$ cat src/rtl/maxnet_pkg.sv
// Shared constants and state encoding for the Maxnet feeder.
// Sample width and slot count are fixed by Maxnet's port list.
package maxnet_pkg;

    localparam int WIDTH  = 5;
    localparam int NUM_IN = 4;

    typedef enum logic [1:0] {
        LOAD  = 2'd0,
        START = 2'd1,
        WAIT  = 2'd2,
        OUT   = 2'd3
    } state_t;

endpackage

$ cat src/rtl/maxnet_watchdog.sv
// Saturating run-length counter for a single Maxnet run.
// expire is asserted on the cycle the count would reach TIMEOUT.
module maxnet_watchdog #(
    parameter int TIMEOUT = 255
) (
    input  logic clk,
    input  logic rst,
    input  logic clr,
    input  logic en,
    output logic expire
);

    localparam int CW = $clog2(TIMEOUT + 1);
    localparam logic [CW-1:0] LIMIT = CW'(TIMEOUT);
    localparam logic [CW-1:0] LAST  = CW'(TIMEOUT - 1);

    logic [CW-1:0] count;

    always_ff @(posedge clk or negedge rst) begin
        if (!rst) begin
            count <= '0;
        end else if (clr) begin
            count <= '0;
        end else if (en && count != LIMIT) begin
            count <= count + 1'b1;
        end
    end

    assign expire = en && (count >= LAST);

endmodule

$ cat src/rtl/maxnet_feeder.sv
// Packs four streamed activations for Maxnet, launches a run and
// hands the winner (or a timeout marker) downstream.
module maxnet_feeder
    import maxnet_pkg::*;
#(
    parameter int WIDTH   = maxnet_pkg::WIDTH,
    parameter int TIMEOUT = 255
) (
    input  logic             clk,
    input  logic             rst,
    input  logic             in_valid,
    input  logic [WIDTH-1:0] in_data,
    output logic             in_ready,
    output logic [WIDTH-1:0] X1,
    output logic [WIDTH-1:0] X2,
    output logic [WIDTH-1:0] X3,
    output logic [WIDTH-1:0] X4,
    output logic             start,
    input  logic             done,
    input  logic [WIDTH-1:0] result,
    output logic             out_valid,
    output logic [WIDTH-1:0] out_data,
    output logic             out_timeout,
    input  logic             out_ready
);

    localparam int CW = $clog2(NUM_IN);
    localparam logic [CW-1:0] LAST_SLOT = CW'(NUM_IN - 1);

    state_t           state;
    state_t           state_n;
    logic [CW-1:0]    cnt;
    logic             done_q;
    logic             rise_q;
    logic [WIDTH-1:0] result_q;
    logic             accept;
    logic             wd_clr;
    logic             wd_en;
    logic             expire;
    logic             cap;
    logic             tmo;

    assign in_ready = rst & (state == LOAD);
    assign accept   = in_valid & in_ready;

    maxnet_watchdog #(
        .TIMEOUT(TIMEOUT)
    ) u_wd (
        .clk   (clk),
        .rst   (rst),
        .clr   (wd_clr),
        .en    (wd_en),
        .expire(expire)
    );

    always_comb begin
        state_n = state;
        wd_clr  = 1'b0;
        wd_en   = 1'b0;
        cap     = 1'b0;
        tmo     = 1'b0;
        unique case (state)
            LOAD: begin
                if (accept && cnt == LAST_SLOT) state_n = START;
            end
            START: begin
                wd_clr  = 1'b1;
                state_n = WAIT;
            end
            WAIT: begin
                wd_en = 1'b1;
                // a done edge beats a simultaneous expiry
                if (rise_q) begin
                    cap     = 1'b1;
                    state_n = OUT;
                end else if (expire) begin
                    tmo     = 1'b1;
                    state_n = OUT;
                end
            end
            OUT: begin
                if (out_ready) state_n = LOAD;
            end
        endcase
    end

    always_ff @(posedge clk or negedge rst) begin
        if (!rst) begin
            state       <= LOAD;
            cnt         <= '0;
            X1          <= '0;
            X2          <= '0;
            X3          <= '0;
            X4          <= '0;
            start       <= 1'b0;
            out_valid   <= 1'b0;
            out_data    <= '0;
            out_timeout <= 1'b0;
            done_q      <= 1'b0;
            rise_q      <= 1'b0;
            result_q    <= '0;
        end else begin
            state     <= state_n;
            done_q    <= done;
            rise_q    <= done & ~done_q;
            result_q  <= result;
            start     <= (state_n == START);
            out_valid <= (state_n == OUT);
            if (accept) begin
                unique case (cnt)
                    2'd0: X1 <= in_data;
                    2'd1: X2 <= in_data;
                    2'd2: X3 <= in_data;
                    2'd3: X4 <= in_data;
                endcase
                cnt <= (cnt == LAST_SLOT) ? '0 : cnt + 1'b1;
            end
            if (cap) begin
                out_data    <= result_q;
                out_timeout <= 1'b0;
            end else if (tmo) begin
                out_data    <= '0;
                out_timeout <= 1'b1;
            end
        end
    end

endmodule

$ cat config.mk
export PLATFORM = ihp-sg13g2
export DESIGN_NAME = maxnet_feeder
export DESIGN_NICKNAME = d
export VERILOG_FILES = /design/src/rtl/maxnet_pkg.sv /design/src/rtl/maxnet_watchdog.sv /design/src/rtl/maxnet_feeder.sv
export SDC_FILE = /design/constraint.sdc
export NUM_CORES = 1
export LEC_CHECK = 0
export BUFFER_PORTS_ARGS = -buffer_cell sg13g2_buf_2
export CORE_MARGIN = 20
export CORE_UTILIZATION = 25
export DETAILED_ROUTE_END_ITERATION = 6
export SLEW_MARGIN = 30
export SYNTH_ARGS = -nofsm -noshare
export SYNTH_HDL_FRONTEND = slang
export SYNTH_SLANG_ARGS = --single-unit
$ cat constraint.sdc
create_clock -name clk -period 1.3 [get_ports clk]
set_input_delay 0.39 -clock clk [delete_from_list [all_inputs] [get_ports clk]]
set_output_delay 0.39 -clock clk [all_outputs]
set_load 0.01 [all_outputs]
$ cat ihp-sg13g2_excerpts/config.mk
# Excerpt of ihp-sg13g2/config.mk
# The design's config.mk overrides what is set with ?=.
export DONT_USE_CELLS += \
sg13g2_lgcp_1 \
sg13g2_sighold \
sg13g2_slgcp_1 \
sg13g2_dfrbp_2
export IO_PLACER_V ?= Metal2
export IO_PLACER_H ?= Metal3
export MIN_ROUTING_LAYER    ?= Metal2
export MAX_ROUTING_LAYER    ?= Metal5
$ cat ihp-sg13g2_excerpts/tech.lef
# Excerpt of ihp-sg13g2/lef/sg13g2_tech.lef
LAYER Metal1
  TYPE ROUTING ;
  DIRECTION HORIZONTAL ;
  PITCH 0.42 ;
  WIDTH 0.16 ;
END Metal1
LAYER Metal2
  TYPE ROUTING ;
  DIRECTION VERTICAL ;
  PITCH 0.48 ;
  WIDTH 0.20 ;
END Metal2
LAYER Metal3
  TYPE ROUTING ;
  DIRECTION HORIZONTAL ;
  PITCH 0.42 ;
  WIDTH 0.20 ;
END Metal3
LAYER Metal4
  TYPE ROUTING ;
  DIRECTION VERTICAL ;
  PITCH 0.48 ;
  WIDTH 0.20 ;
END Metal4
LAYER Metal5
  TYPE ROUTING ;
  DIRECTION HORIZONTAL ;
  PITCH 0.42 ;
  WIDTH 0.20 ;
END Metal5
# Excerpt of ihp-sg13g2/lef/sg13g2_stdcell.lef
SITE CoreSite
  CLASS CORE ;
  SIZE 0.48 BY 3.78 ;
END CoreSite
$ cat ihp-sg13g2_excerpts/setRC.tcl
# Excerpt of ihp-sg13g2/setRC.tcl
# kohm/um and pF/um, for estimates until the routed wires are extracted.
set_layer_rc -layer Metal2 -resistance 2.53519E-03 -capacitance 1.69121E-04
set_layer_rc -layer Metal3 -resistance 1.54329E-03 -capacitance 1.82832E-04
set_layer_rc -layer Metal4 -resistance 6.31424E-04 -capacitance 1.66454E-04
set_layer_rc -layer Metal5 -resistance 6.84051E-04 -capacitance 8.57431E-05
set_wire_rc -signal -resistance 2.07259E-03 -capacitance 1.73072E-04
set_wire_rc -clock -resistance 2.48603E-03 -capacitance 1.44812E-04
$ cat ihp-sg13g2_excerpts/cells.lib
/* Parts of the Liberty data used for synthesis and timing (excerpt, values as in the source).
   Cells: for some kinds of gate, the type with the most instances after synthesis of the first run.
   Some cells of the worst setup path after synthesis of the first run are included. Some of that
   path's arcs have their delay table, with only the index points near the path's slews and loads.
   Where several tables fit an arc's edges, the slowest sets its delay; tables that set no delay on
   this path are left out. Other cells, attributes and tables are omitted. */
/* ihp-sg13g2/lib/sg13g2_stdcell_typ_1p20V_25C.lib */
library (sg13g2_stdcell_typ_1p20V_25C) {
  delay_model : table_lookup;
  capacitive_load_unit (1,pf);
  leakage_power_unit : "1pW";
  time_unit : "1ns";
  voltage_unit : "1V";
  nom_temperature : 25;
  nom_voltage : 1.2;
  operating_conditions (sg13g2_stdcell_typ_1p20V_25C) {
    process : 1;
    temperature : 25;
    voltage : 1.2;
  }
  lu_table_template (TIMING_DELAY_7x7ds1) {
    variable_1 : input_net_transition;
    variable_2 : total_output_net_capacitance;
  }
  cell (sg13g2_a21oi_1) {
    area : 9.072;
    cell_leakage_power : 114.477;
    pin (Y) {
      direction : "output";
      function : "!((A1*A2)+B1)";
      max_capacitance : 0.3;
    }
    pin (A1) {
      direction : "input";
      capacitance : 0.00301392;
    }
    pin (A2) {
      direction : "input";
      capacitance : 0.00304949;
    }
    pin (B1) {
      direction : "input";
      capacitance : 0.00287829;
    }
  }
  cell (sg13g2_dfrbpq_1) {
    area : 48.9888;
    cell_leakage_power : 510.516;
    pin (Q) {
      direction : "output";
      function : "IQ";
      max_capacitance : 0.3;
    }
    pin (CLK) {
      direction : "input";
      capacitance : 0.00276968;
    }
    pin (D) {
      direction : "input";
      capacitance : 0.00141962;
    }
    pin (RESET_B) {
      direction : "input";
      capacitance : 0.00508666;
    }
    ff (IQ,IQN) {
      clear : "RESET_B'";
      clocked_on : "CLK";
      next_state : "D";
    }
  }
  cell (sg13g2_mux2_1) {
    area : 18.144;
    cell_leakage_power : 246.339;
    pin (X) {
      direction : "output";
      function : "(!S*A0)+(S*A1)";
      max_capacitance : 0.3;
      timing () {
        related_pin : "S";
        timing_sense : negative_unate;
        timing_type : combinational;
        when : "(A0 * !A1)";
        cell_fall (TIMING_DELAY_7x7ds1) {
          index_1 ("0.174, 0.3294");
          index_2 ("0.001, 0.0234, 0.039");
          values ( \
            "0.193266, 0.259153, 0.295551", \
            "0.223782, 0.289763, 0.326061" \
          );
        }
      }
    }
    pin (A0) {
      direction : "input";
      capacitance : 0.00278055;
    }
    pin (A1) {
      direction : "input";
      capacitance : 0.00288461;
    }
    pin (S) {
      direction : "input";
      capacitance : 0.00505031;
    }
  }
  cell (sg13g2_nand2_1) {
    area : 7.2576;
    pin (Y) {
      direction : "output";
      function : "!(A*B)";
      max_capacitance : 0.3;
      timing () {
        related_pin : "B";
        timing_sense : negative_unate;
        timing_type : combinational;
        cell_fall (TIMING_DELAY_7x7ds1) {
          index_1 ("0.0186, 0.0966, 0.174");
          index_2 ("0.0234, 0.039");
          values ( \
            "0.128175, 0.191859", \
            "0.16506, 0.229528", \
            "0.196359, 0.264002" \
          );
        }
      }
    }
    pin (A) {
      direction : "input";
      capacitance : 0.00288593;
    }
    pin (B) {
      direction : "input";
      capacitance : 0.00297812;
    }
  }
  cell (sg13g2_nor4_2) {
    area : 21.7728;
    pin (Y) {
      direction : "output";
      function : "!(A+B+C+D)";
      max_capacitance : 0.6;
      timing () {
        related_pin : "D";
        timing_sense : negative_unate;
        timing_type : combinational;
        cell_rise (TIMING_DELAY_7x7ds1) {
          index_1 ("0.0186, 0.0966, 0.174");
          index_2 ("0.001, 0.0468");
          values ( \
            "0.0622659, 0.339914", \
            "0.0865372, 0.365531", \
            "0.10441, 0.392836" \
          );
        }
      }
    }
    pin (A) {
      direction : "input";
      capacitance : 0.00575888;
    }
    pin (B) {
      direction : "input";
      capacitance : 0.00571716;
    }
    pin (C) {
      direction : "input";
      capacitance : 0.00567206;
    }
    pin (D) {
      direction : "input";
      capacitance : 0.00553397;
    }
  }
}
==> After elaboration in Yosys (flattened, before gate mapping) <==
Cells that the tools add are included.
{ "totals": {"mem_count": 0, "mem_bits_rw": 0, "elab_cells": 60, "reg_bits": 47, "mem_bits_ro": 0, "latchBits": 0} }
{ "classes": {"addsub": 2, "n_eq_ne": 9, "bitwise_logic": 4, "n_shift": 0, "n_mux": 19, "n_mul": 0, "reduce_logical": 11, "n_lt_le_gt_ge": 1, "div": 0} }
{ "op_table": {"columns": ["operator", "count"], "rows": [
  ["2-to-1 mux 8 bit", 2],
  ["equality test 2 bit (second input constant)", 5],
  ["2-to-1 mux 2 bit", 5],
  ["2-to-1 mux 5 bit", 2],
  ["2-to-1 mux 1 bit", 9],
  ["adder 8 x 1 -> 8 bit (second input constant)", 1],
  ["greater-or-equal comparator 8 bit (second input constant)", 1],
  ["inequality test 8 bit (second input constant)", 1],
  ["case mux 2 bit (4 select lines)", 1],
  ["AND reduction 2 bit", 4],
  ["equality test 2 x 1 -> 1 bit (second input constant)", 3],
  ["zero test 2 bit", 2],
  ["nonzero test 2 bit", 2],
  ["bitwise AND 1 bit", 3],
  ["logical AND 1 bit", 3],
  ["adder 2 x 1 -> 2 bit (second input constant)", 1],
  ["inverter 1 bit", 1]
]} }

==> Depth between registers and ports, before layout <==
Gate-level depths: netlist of the first run.
{ "logic_depth": {"depth_word": 8, "ltp_mapped": 6, "depth_no_buf": 3} }

==> Hierarchy <==
A second synthesis of the first run with hierarchy kept.
{ "hier_totals": {"hier_cells": 146, "area_unflattened_um2": 3568.9} }
{ "modules_own_cells": {"columns": ["mod", "area_per_inst_um2", "instances", "seq_area_each_um2", "cells_each"], "rows": [
  ["maxnet_feeder", 2767.0, 1, 1910.6, 98],
  ["maxnet_watchdog", 802.0, 1, 391.9, 48]
]} }

==> Worst setup path before layout of the first run <==
No wires, ideal clock.
{ "synth_timing": {"path_kind": "input to register", "start": "input in_valid", "end": "register X1[0]", "n_path_buf": 0, "t_arrival_ns": 0.976, "path_stages": 3, "required_time_ns": 1.178, "slack_ns": 0.202, "cell_sequence": "nand2_1 > nor4_2 > mux2_1"} }
{ "synth_via": {"elab_chain_cells": 2} }
{ "synth_lines": {"columns": ["item", "line", "text"], "rows": [
  ["start: declaration", "maxnet_feeder.sv:11", "input logic in_valid,"],
  ["bitwise AND 1 bit", "maxnet_feeder.sv:44", "assign accept = in_valid & in_ready;"],
  ["AND reduction 2 bit (no source line)", null, null],
  ["end signal: assignment", "maxnet_feeder.sv:111", "2'd0: X1 <= in_data;"],
  ["end: declaration", "maxnet_feeder.sv:14", "output logic [WIDTH-1:0] X1,"]
]} }
Every way passes these cells.
A chain may end at the register's enable or synchronous reset.

==> Worst setup path after layout of the first run <==
{ "layout_timing": {"start": "register state[0]", "end": "output in_ready"} }
{ "layout_via": {"elab_chain_cells": 2} }
{ "layout_lines": {"columns": ["item", "line", "text"], "rows": [
  ["start: declaration", "maxnet_feeder.sv:30", "state_t state;"],
  ["start signal: assignment", "maxnet_feeder.sv:103", "state <= state_n;"],
  ["zero test 2 bit", "maxnet_feeder.sv:43", "assign in_ready = rst & (state == LOAD);"],
  ["bitwise AND 1 bit", "maxnet_feeder.sv:43", null],
  ["end: declaration", "maxnet_feeder.sv:13", "output logic in_ready,"]
]} }
Every way passes these cells.

==> The excerpt's cells in the synthesized netlist of the first run <==
{ "synth_cell_usage": {"columns": ["cell_type", "count", "total_area_um2"], "rows": [
  ["dfrbpq_1", 47, 2302.5],
  ["mux2_1", 26, 471.7],
  ["a21oi_1", 10, 90.7],
  ["nand2_1", 10, 72.6],
  ["nor4_2", 3, 65.3],
  ["other types (21)", 63, 667.7],
  ["all cells", 159, 3670.5]
]} }

==> Slew, load and delay along the worst setup path after synthesis of the first run <==
No wires, ideal clock.
{ "synth_launch": {"path_kind": "input to register", "port_arrival_ns": 0.3900} }
{ "synth_path_arcs": {"columns": ["cell_type", "arc", "edge_in_out", "in_slew_ns", "fanout", "load_cap_pF", "cell_delay_ns"], "rows": [
  ["nand2_1", "B to Y", "rise to fall", 0.0000, 6, 0.0240, 0.1218],
  ["nor4_2", "D to Y", "fall to rise", 0.1423, 5, 0.0255, 0.2492],
  ["mux2_1", "S to X", "rise to fall", 0.2780, 1, 0.0014, 0.2150]
]} }
{ "synth_path_end": {"t_arrival_ns": 0.9759, "required_time_ns": 1.1782, "slack_ns": 0.2022} }

==> results of run 1 <==
## synthesized netlist by cell type, drive strengths merged
library cell | instances | area share [%]
a21o | 5 | 1.7
a21oi | 10 | 2.5
a221oi | 6 | 2.4
a22oi | 1 | 0.30
and2 | 9 | 2.2
and3 | 4 | 1.4
and4 | 3 | 1.2
buf | 7 | 2.3
dfrbpq | 47 | 63
inv | 6 | 0.89
mux2 | 26 | 13
nand2 | 10 | 2.0
nand2b | 2 | 0.49
nand3 | 2 | 0.49
nand4 | 2 | 0.59
nor2 | 4 | 0.79
nor2b | 3 | 0.74
nor3 | 1 | 0.25
nor4 | 3 | 1.8
o21ai | 3 | 0.74
or2 | 2 | 0.49
or4 | 1 | 0.40
xnor2 | 2 | 0.79
## report_power, final
group          internal, mW  switching (mW)
logic                 0.633           0.514
registers              2.64           0.234
clock network         0.257           0.290
total                  3.53            1.04
## cell type report
type                            instances  area, sq um  share of cell area [%]
Sequential cell                        47         2302                   53.57
Multi-Input combinational cell         99         1252                   29.13
Timing Repair Buffer                   66        575.2                   13.38
Clock buffer                            9        130.6                   3.039
Inverter                                6        32.66                  0.7598
Clock inverter                          1        5.443                  0.1266
## worst max path at each step
stage	from	to	slack (ns)	cells after the start
global route	state[0]	in_ready	0.002	3
CTS	state[0]	in_ready	0.01	3
floorplan	in_valid	X1[0]	0.20	3
finish	state[0]	in_ready	0.09	3
global placement	rst	X2[4]	0.08	5
detailed placement	rst	X1[3]	0.07	5
## state kept, by name, summed over array words and instances, names as in the netlist
signal,count
start,1
done_q,1
result_q,5
X3,5
cnt,2
out_valid,1
u_wd.count,8
state,2
X2,5
out_data,5
out_timeout,1
X4,5
X1,5
rise_q,1
## metal layers
layer | up-vias | share of wire (%) | track usage [%]
Metal3 | 10 | 45 | 5.761
Metal2 | 594 | 54 | 8.626
Metal4 | 0 | 0.65 | 0
Metal1 | 744 | - | -
Metal5 | - | 0 | 0
## cell families (layout without fill, tap and decap cells)
group                  Yosys count  after routing  synth area share, %
buffers and inverters           13             82                3.213
XOR/XNOR                         2              2               0.7909
AND/OR/NAND/NOR                 46             46                12.80
AO/OA/AOI/OAI                   25             25                7.612
flip-flops                      47             47                62.73
multiplexers                    26             26                12.85
## stage by stage
stage | power (mW) | cell area, sq um | hold WS (ns) | setup slack, ns | util (%)
after floorplan | 3.545 | 3671 | 0.2144 | 0.2023 | -
after detailed placement | 4.050 | 4139 | 0.2201 | 0.07392 | 29.20
after global placement | 4.033 | 4139 | 0.2186 | 0.08104 | 29.20
after CTS | 4.604 | 4277 | 0.2361 | 0.01075 | 30.17
final | 4.565 | 4298 | 0.2328 | 0.08812 | 30.33
after global routing | 4.795 | 4298 | 0.2214 | 0.002067 | 30.33
## critical path, cell delays in order (launching register included)
cell,delay [ns]
dfrbpq_1,0.24
or2_2,0.18
nor2_1,0.08
buf_2,0.10
## layout by cell type (no fill, tap or decap), drive strengths merged
| cell | instances |
|---|---|
| nor3 | 1 |
| and4 | 3 |
| nand3 | 2 |
| a21oi | 10 |
| nand2 | 10 |
| nand4 | 2 |
| and2 | 9 |
| nor2b | 3 |
| mux2 | 26 |
| nor2 | 4 |
| buf | 75 |
| a21o | 5 |
| xnor2 | 2 |
| a221oi | 6 |
| or4 | 1 |
| nor4 | 3 |
| inv | 7 |
| and3 | 4 |
| a22oi | 1 |
| nand2b | 2 |
| dfrbpq | 47 |
| or2 | 2 |
| o21ai | 3 |
## timing repair
action / CTS / global route
setup buffers: 0 / 3
cloned: 0 / 0
pin swaps: 0 / 1
endpoints found under the setup margin: 1 / 1
resized for setup: 1 / 0
==> metrics.txt, run 1 <==
synthesized instance count=159; Final Max Tran Viols=0; WL Metal3=2903 microns; Ys Warns=1; # rows=31; fraction of layout instances using a drive strength above 1=25.44%; VDD IR-drop max=6.176 mV; HP Class=reg -> reg; sequential share of the synthesized area=62.73%; num ports=44; Post-DP HPWL=5056 microns; data required time at the worst endpoint=0.91 ns; largest net degree at the start of global routing=9; Setup violations, final=0; Remaining DRCs=0; DR WL Metal4=42 microns; Fin. Hold Viols=0; Hold Startpoint=done_q; min cycle time layout=1.212 ns; setup TNS=0 ns; P&R area growth vs syn=17.10%; Lkg Pwr=640.7 nW; flop-to-flop setup slack=0.18 ns; dpl cells=215; fmax=0.8252 GHz; status=finished clean; # Max-Cap Violations=0; core box area=14170 sq um; Slew @ Worst Pin=0.2540 ns; drt wl/cell=28.30 microns; Post-CTS Hold Buffers=0; CTS clk-pin slew, worst paths=0.04 ns; vias in the first global route=1456; hold path cells=1; RSZ-0062 raised after global routing=false; Avg Cell Area, Syn=23.09 sq um; Num CTS Buffers=9; Tcrit/Tclk final=93.22%; GRT overflow=0; hold endpoint=rise_q; ANT nets after route=0; fin nets=244; wl on Metal2=3508 microns; latest clock arrival within the worst-skew pair=0.23 ns; clk sink count=47; n_diodes=0; Filler cells=919; Worst Setup End Kind=output port; Clock Tree Root=buf_4; Max FO, Critical Path=7; CTS tree=built; Setup CP Type=reg -> out; syn nets=174; # port buffers=43; FF+latch count, synth=47; first-pass GRT wire length=9828 microns; H-tree levels=3; Routed WL=6453 microns; Vias/cell=5.912; CTS Buffer Depth=2; tap cells=0; Reg2Reg Depth=5; Layout Cells excl Fill=228; number of distinct library cells after synthesis=26; WP data arrival=0.82 ns; DRT Pass-1 Iters=4; Clock Skew=0.005470 ns; die area=25980 sq um; initial antenna violation count=0; 1st-iter DRT viols=37; Syn Std Cell Area=3671 sq um; pwr dens=1062 nW/um^2; max-fanout violation count=0; routability cong.=0.5191; Slew headroom=89.87%; reg2reg end=X2[0]; effective utilization at floorplan=25.90%; Reg-to-Reg Start=state[0]; Tot GR Track Use=3.514%; Worst Setup Start Kind=flip-flop; die height=161.2 microns; Die Span X=161.2 microns; via count=1348
(Power assumes the default switching activity.)
==> inputs of run 2 (changes only) <==
--- a/config.mk
+++ b/config.mk
@@ -5,6 +5,7 @@
 export SDC_FILE = /design/constraint.sdc
 export NUM_CORES = 1
 export LEC_CHECK = 0
+export ABC_AREA = 1
 export BUFFER_PORTS_ARGS = -buffer_cell sg13g2_buf_2
 export CORE_MARGIN = 20
 export CORE_UTILIZATION = 25
==> run 2 against run 1 <==
  * Area after synthesis fell by 4.2%
  * First-iteration DRC count up 38%
  * Critical path depth increased by 2
  * Largest power group unchanged
  * Power down 4.9%
  * Fmax is 4.3% higher
  * Clock skew decreased by 0.0020 ns
  * Flip-flop and latch count stayed put
  * Combinational power down 17%
  * Worst setup slack better by 0.050 ns
  * Utilization rose by 0.39 points
==> metrics.txt, run 2 <==
Tcrit/Tclk final=89.41% (was 93.22%); Synth area leader=dfrbpq_1 (unchanged); latest clock arrival within the worst-skew pair=0.23 ns (about the same); synth cell count leaders=dfrbpq_1 (47), nand2_1 (44), inv_1 (27), o21ai_1 (27), nand3_1 (9) (was dfrbpq_1 (47), mux2_1 (26), a21oi_1 (10), nand2_1 (10), and2_1 (9)); CP Cell Sequence=buf_2 -> inv_1 -> nor3_2 -> buf_1 -> buf_2 (was or2_2 -> nor2_1 -> buf_2); n_diodes=0 (unchanged); post_cts resized=0 (was 1); drt wl/cell=24.15 microns (was 28.30 microns); Vias/cell=5.581 (was 5.912); DRT Pass-1 Iters=4 (unchanged); CP top delay family=buffers and inverters (was simple AND/OR/NAND/NOR gates); Comb power frac=22.0% (was 25.1%); Max FO, Critical Path=3 (was 7); synthesized instance count=195 (was 159); via count=1451 (was 1348); vias in the first global route=1517 (was 1456); data required time at the worst endpoint=0.91 ns (about the same); pwr dens=1056 nW/um^2 (was 1062 nW/um^2); Largest register FFs=8 (unchanged); proportion of power drawn by the clock network=12.6% (was 12.0%); core box area=13390 sq um (was 14170 sq um); Metal2 Usage GRT=7.681% (was 8.626%); Ys Warns=1 (unchanged); Post-DP HPWL=5030 microns (was 5056 microns); setup TNS=0 ns (unchanged); Biggest register=u_wd.count (unchanged); tap cells=0 (unchanged); Buf/Inv on CP=4 (was 1); Routed WL=6278 microns (was 6453 microns); syn nets=210 (was 174); Metal3 Track Usage GR=6.589% (was 5.761%); Synth top area share=65.45% (was 62.73%); initial antenna violation count=0 (unchanged); Post CTS Setup Buffer Count=0 (unchanged); number of distinct library cells after synthesis=19 (was 26); sequential share of the synthesized area=65.45% (was 62.73%); Post-CTS Hold Buffers=0 (unchanged); most frequent cells in the layout=dfrbpq_1 (47), buf_2 (47), nand2_1 (44), inv_1 (28), o21ai_1 (27) (was dfrbpq_1 (47), buf_2 (44), mux2_1 (26), buf_1 (21)); WHS=0.2286 ns (was 0.2328 ns); Metal4 Usage GRT=0% (unchanged); Setup CP Type=in -> out (was reg -> out); Sw Share=23.63% (was 22.74%); CTS clk-pin slew, worst paths=0.04 ns (about the same); Reg power frac=65.4% (was 62.9%); Avg Cell Area, Syn=18.04 sq um (was 23.09 sq um); max-fanout violation count=0 (unchanged); die height=158.6 microns (was 161.2 microns); # port buffers=43 (unchanged); VDD IR-drop max=8.828 mV (was 6.176 mV); count leader, synth=dfrbpq_1 (unchanged); slowest stage delay, CP=0.10 ns (was 0.24 ns); routability cong.=0.5304 (was 0.5191); status=finished clean (unchanged); Internal=3.315 mW (was 3.526 mW); Tot GR Track Use=3.546% (was 3.514%); Lkg Pwr=597.8 nW (was 640.7 nW); most frequent CP cell=buf_2; HP Class=reg -> reg (unchanged); num ports=44 (unchanged); Final Max Tran Viols=0 (unchanged); CTS tree=built (unchanged); CP max-delay cell=buf_1 (was dfrbpq_1); WP data arrival=0.77 ns (was 0.82 ns); ANT nets after route=0 (unchanged); Num CTS Buffers=9 (unchanged); CTS Buffer Depth=2 (unchanged); Clock Skew=0.003508 ns (was 0.005470 ns); min cycle time layout=1.162 ns (was 1.212 ns); fin nets=276 (was 244); Die Span X=158.6 microns (was 161.2 microns); die area=25160 sq um (was 25980 sq um); RSZ-0062 raised after global routing=false (unchanged); largest net degree at the start of global routing=9 (unchanged); # rows=30 (was 31); Slew headroom=89.90% (was 89.87%); Worst Setup Start Kind=input pin (was flip-flop); # Max-Cap Violations=0 (unchanged); Remaining DRCs=0 (unchanged); H-tree levels=3 (unchanged); fraction of layout instances using a drive strength above 1=26.15% (was 25.44%); Fin. Hold Viols=0 (unchanged); GRT overflow=0 (unchanged); Synth Flop Type=dfrbpq_1 (unchanged); Slew @ Worst Pin=0.2533 ns (was 0.2540 ns); 1st-iter DRT viols=51 (was 37); sw power=1.026 mW (was 1.038 mW); Clock Tree Root=buf_4 (unchanged); largest cells by area after synthesis=dfrbpq_1 (65%), nand2_1 (9.1%), o21ai_1 (7.0%) (was dfrbpq_1 (63%), mux2_1 (13%), a21oi_1 (2.5%)); FF+latch count, synth=47 (unchanged); Setup violations, final=0 (unchanged); clk sink count=47 (unchanged); effective utilization at floorplan=26.27% (was 25.90%); Worst Setup End Kind=output port (unchanged); Syn Std Cell Area=3518 sq um (was 3671 sq um); P&R area growth vs syn=16.92% (was 17.10%); fmax=0.8604 GHz (was 0.8252 GHz); first-pass GRT wire length=9705 microns (was 9828 microns); GRT busiest layer=Metal2 (unchanged)
## run 2: final timing paths
kind,startpoint,end,slack (ns),cells after the start
worst max register to register,u_wd.count[4],out_data[1],0.25,6
worst max-delay path,rst,in_ready,0.14,5
worst min register to register,done_q,rise_q,0.23,1
worst min-delay path,done_q,rise_q,0.23,1
max in group asynchronous,rst,X1[1],0.43,3
min in group asynchronous,rst,done_q,0.54,2
## run 2: layout make-up
type / count / area (sq um)
clock buffer: 9 / 130.6
clock inverter: 1 / 5.443
fill: 887 / 9277
inverter: 28 / 154.2
multi-input combinational: 115 / 999.7
sequential: 47 / 2302
timing repair buffer: 60 / 520.7
## run 2: stage by stage
stage / std cells / util, % / power (mW) / instance area, sq um / worst slack, ns
final: 260 / 30.72 / 4.342 / 4113 / 0.1377
after global routing: 260 / 30.72 / 4.569 / 4113 / 0.05501
after CTS: 260 / 30.72 / 4.398 / 4113 / 0.09981
after detailed placement: 250 / 29.70 / 3.840 / 3977 / 0.05892
after global placement: 250 / 29.70 / 3.818 / 3977 / 0.1245
after floorplan: 195 / - / 3.361 / 3518 / 0.2211
## run 2: power groups by stage
stage | clock network (mW) | registers (mW) | logic [mW]
4_1_cts | 0.576 | 2.85 | 0.974
5_1_grt | 0.624 | 2.88 | 1.07
2_1_floorplan | 0 | 2.89 | 0.467
6_report | 0.548 | 2.84 | 0.954
3_5_place_dp | 0 | 2.87 | 0.975
3_3_place_gp | 0 | 2.87 | 0.951
## run 2: worst reg2reg max path, stage by stage, from the launching register on
cell,delay [ns]
dfrbpq_1,0.22
nand2_1,0.09
nor2_1,0.19
nand3b_1,0.15
and2_1,0.17
nand2_1,0.06
o21ai_1,0.05
## run 2: kinds of logic (layout without fill, tap and decap cells)
kind of cell | after synthesis | in the layout | share of synthesized area [%]
AND/OR/NAND/NOR | 79 | 79 | 18.77
flip-flops | 47 | 47 | 65.45
AO/OA/AOI/OAI | 34 | 34 | 8.818
buffers and inverters | 33 | 98 | 6.137
XOR/XNOR | 2 | 2 | 0.8252
## run 2: metal layers
layer   up-vias  routed length, microns
Metal5        -                       0
Metal4        0                      68
Metal3       22                    3134
Metal2      642                    3076
Metal1      787                       -
==> inputs of run 3 (changes only) <==
==> constraint.sdc (replaced) <==
create_clock -name clk -period 1.3 [get_ports clk]
set_input_delay 0 -clock clk [delete_from_list [all_inputs] [get_ports clk]]
set_output_delay 0 -clock clk [all_outputs]
set_load 0.01 [all_outputs]
==> run 3 against run 2 <==
  * Flip-flop and latch count is the same
  * Critical path type is now in -> reg
  * Non-clock buffer count rose by 4
  * Critical endpoint is now X4[4]
  * Sequential share of layout area down 1.4 points
  * First-iteration DRC count shrank 7.8%
==> metrics.txt, run 3 (synthesis results as in run 2) <==
# port buffers=43 (unchanged); worst slack, placed=0.2264 ns (was 0.05892 ns); clk sink count=47 (unchanged); n_diodes=0 (unchanged); fraction of layout instances using a drive strength above 1=24.24% (was 26.15%); routability cong.=0.5280 (was 0.5304); Tot GR Track Use=3.558% (was 3.546%); vias in the first global route=1584 (was 1517); Clock Skew=0.007050 ns (was 0.003508 ns); Vias/cell=5.447 (was 5.581); Filler cells=866 (was 887); CTS clk-pin slew, worst paths=0.04 ns (about the same); Biggest register=u_wd.count (unchanged); Setup crit start=rst (unchanged); largest net degree at the start of global routing=9 (unchanged); VDD IR-drop max=11.65 mV (was 8.828 mV); Post-DP HPWL=4879 microns (was 5030 microns); Remaining DRCs=0 (unchanged); # Max-Cap Violations=0 (unchanged); CTS Buffer Depth=2 (unchanged); Layout Cells excl Fill=264 (was 260); final worst slack=0.1924 ns (was 0.1377 ns); num ports=44 (unchanged); ANT nets after route=0 (unchanged); Placed Instance Area=3934 sq um (was 3977 sq um); WP data arrival=1.20 ns (was 0.77 ns); setup TNS=0 ns (unchanged); Die Span X=158.6 microns (unchanged); first-pass GRT wire length=9892 microns (was 9705 microns); Tot Pwr=4.352 mW (was 4.342 mW); initial antenna violation count=0 (unchanged); # rows=30 (unchanged); status=finished clean (unchanged); Reg-to-Reg Start=state[1] (was u_wd.count[4]); Hold Startpoint=in_data[4] (was done_q); drt wl/cell=23.75 microns (was 24.15 microns); min cycle time layout=1.108 ns (was 1.162 ns); DRT Pass-1 Iters=4 (unchanged); HP Class=in -> reg (was reg -> reg); GRT overflow=0 (unchanged); design area=4217 sq um (was 4113 sq um); Clock Tree Root=buf_4 (unchanged); tap cells=0 (unchanged); CTS tree=built (unchanged); Max FO, Critical Path=8 (was 3); Largest register FFs=8 (unchanged); Tcrit/Tclk final=85.20% (was 89.41%); Final Max Tran Viols=0 (unchanged); core box area=13390 sq um (unchanged); commonest non-fill, non-tap cell in the layout=dfrbpq_1; fin nets=280 (was 276); pwr dens=1032 nW/um^2 (was 1056 nW/um^2); Num CTS Buffers=9 (unchanged); Lkg Pwr=598.7 nW (was 597.8 nW); Worst Setup End Kind=flip-flop (was output port); Setup violations, final=0 (unchanged); fmax=0.9029 GHz (was 0.8604 GHz); Setup CP Type=in -> reg (was in -> out); via count=1438 (was 1451); max-fanout violation count=0 (unchanged); post_cts resized=0 (unchanged); die area=25160 sq um (unchanged); H-tree levels=3 (unchanged); RSZ-0062 raised after global routing=false (unchanged); Worst Setup Start Kind=input pin (unchanged); Fin. Hold Viols=0 (unchanged); effective utilization at floorplan=26.27% (unchanged); Routed WL=6270 microns (was 6278 microns); P&R area growth vs syn=19.86% (was 16.92%); die height=158.6 microns (unchanged); dpl cells=245 (was 250); Slew headroom=90.21% (was 89.90%); data required time at the worst endpoint=1.39 ns (was 0.91 ns); Slew @ Worst Pin=0.2456 ns (was 0.2533 ns); latest clock arrival within the worst-skew pair=0.23 ns (about the same); 1st-iter DRT viols=47 (was 51); most frequent cells in the layout=dfrbpq_1 (47), nand2_1 (44), buf_2 (43), inv_1 (28), o21ai_1 (27) (was dfrbpq_1 (47), buf_2 (47), nand2_1 (44), inv_1 (28), o21ai_1 (27))
[run 3: path summary, 6_finish.rpt]
kind,endpoint,slack (ns),depth (start not counted)
min reg2reg,rise_q,0.23,1
max,X4[4],0.19,9
max reg2reg,out_data[3],0.21,6
max in group asynchronous,u_wd.count[2],0.41,4
min,X1[4],0.02,3
min in group asynchronous,X1[3],0.35,2
[run 3: final cells by class]
cell class | instances | area, sq um | share of cell area [%]
Sequential cell | 47 | 2302 | 54.60
Multi-Input combinational cell | 115 | 999.7 | 23.71
Timing Repair Buffer | 64 | 624.2 | 14.80
Inverter | 28 | 154.2 | 3.657
Clock buffer | 9 | 130.6 | 3.098
Clock inverter | 1 | 5.443 | 0.1291
[run 3: critical path, stage by stage]
cell           delay, ns
dlygate4sd3_1       0.34
buf_2               0.12
inv_1               0.05
nor3_2              0.09
nand2_2             0.09
nor2_2              0.11
nand2_2             0.10
buf_1               0.17
o21ai_1             0.12
[run 3: metrics by stage]
stage          util, %  hold WS [ns]
2_1_floorplan        -       0.03223
3_3_place_gp     29.38       0.09165
3_5_place_dp     29.38       0.09307
4_1_cts          31.49      0.003244
5_1_grt          31.49     0.0004968
6_report         31.49       0.02136
[run 3: repair_timing]
item / CTS / global route
hold buffers: 9 / 0
endpoints found under the hold margin: 12 / 0
setup buffers: 0 / 0
setup endpoints to repair: 0 / 0
[run 3: per-layer routing]
layer   global-route usage (%)  routed length (microns)  vias up
Metal5                       0                        0        -
Metal4                       0                       36        0
Metal3                   6.943                     3174        7
Metal2                   7.270                     3059      636
Metal1                       -                        -      795
[run 3: report_power, final]
| part | internal, mW | switching, mW |
|---|---|---|
| Combinational | 0.418 | 0.540 |
| Sequential | 2.65 | 0.193 |
| Clock | 0.257 | 0.299 |
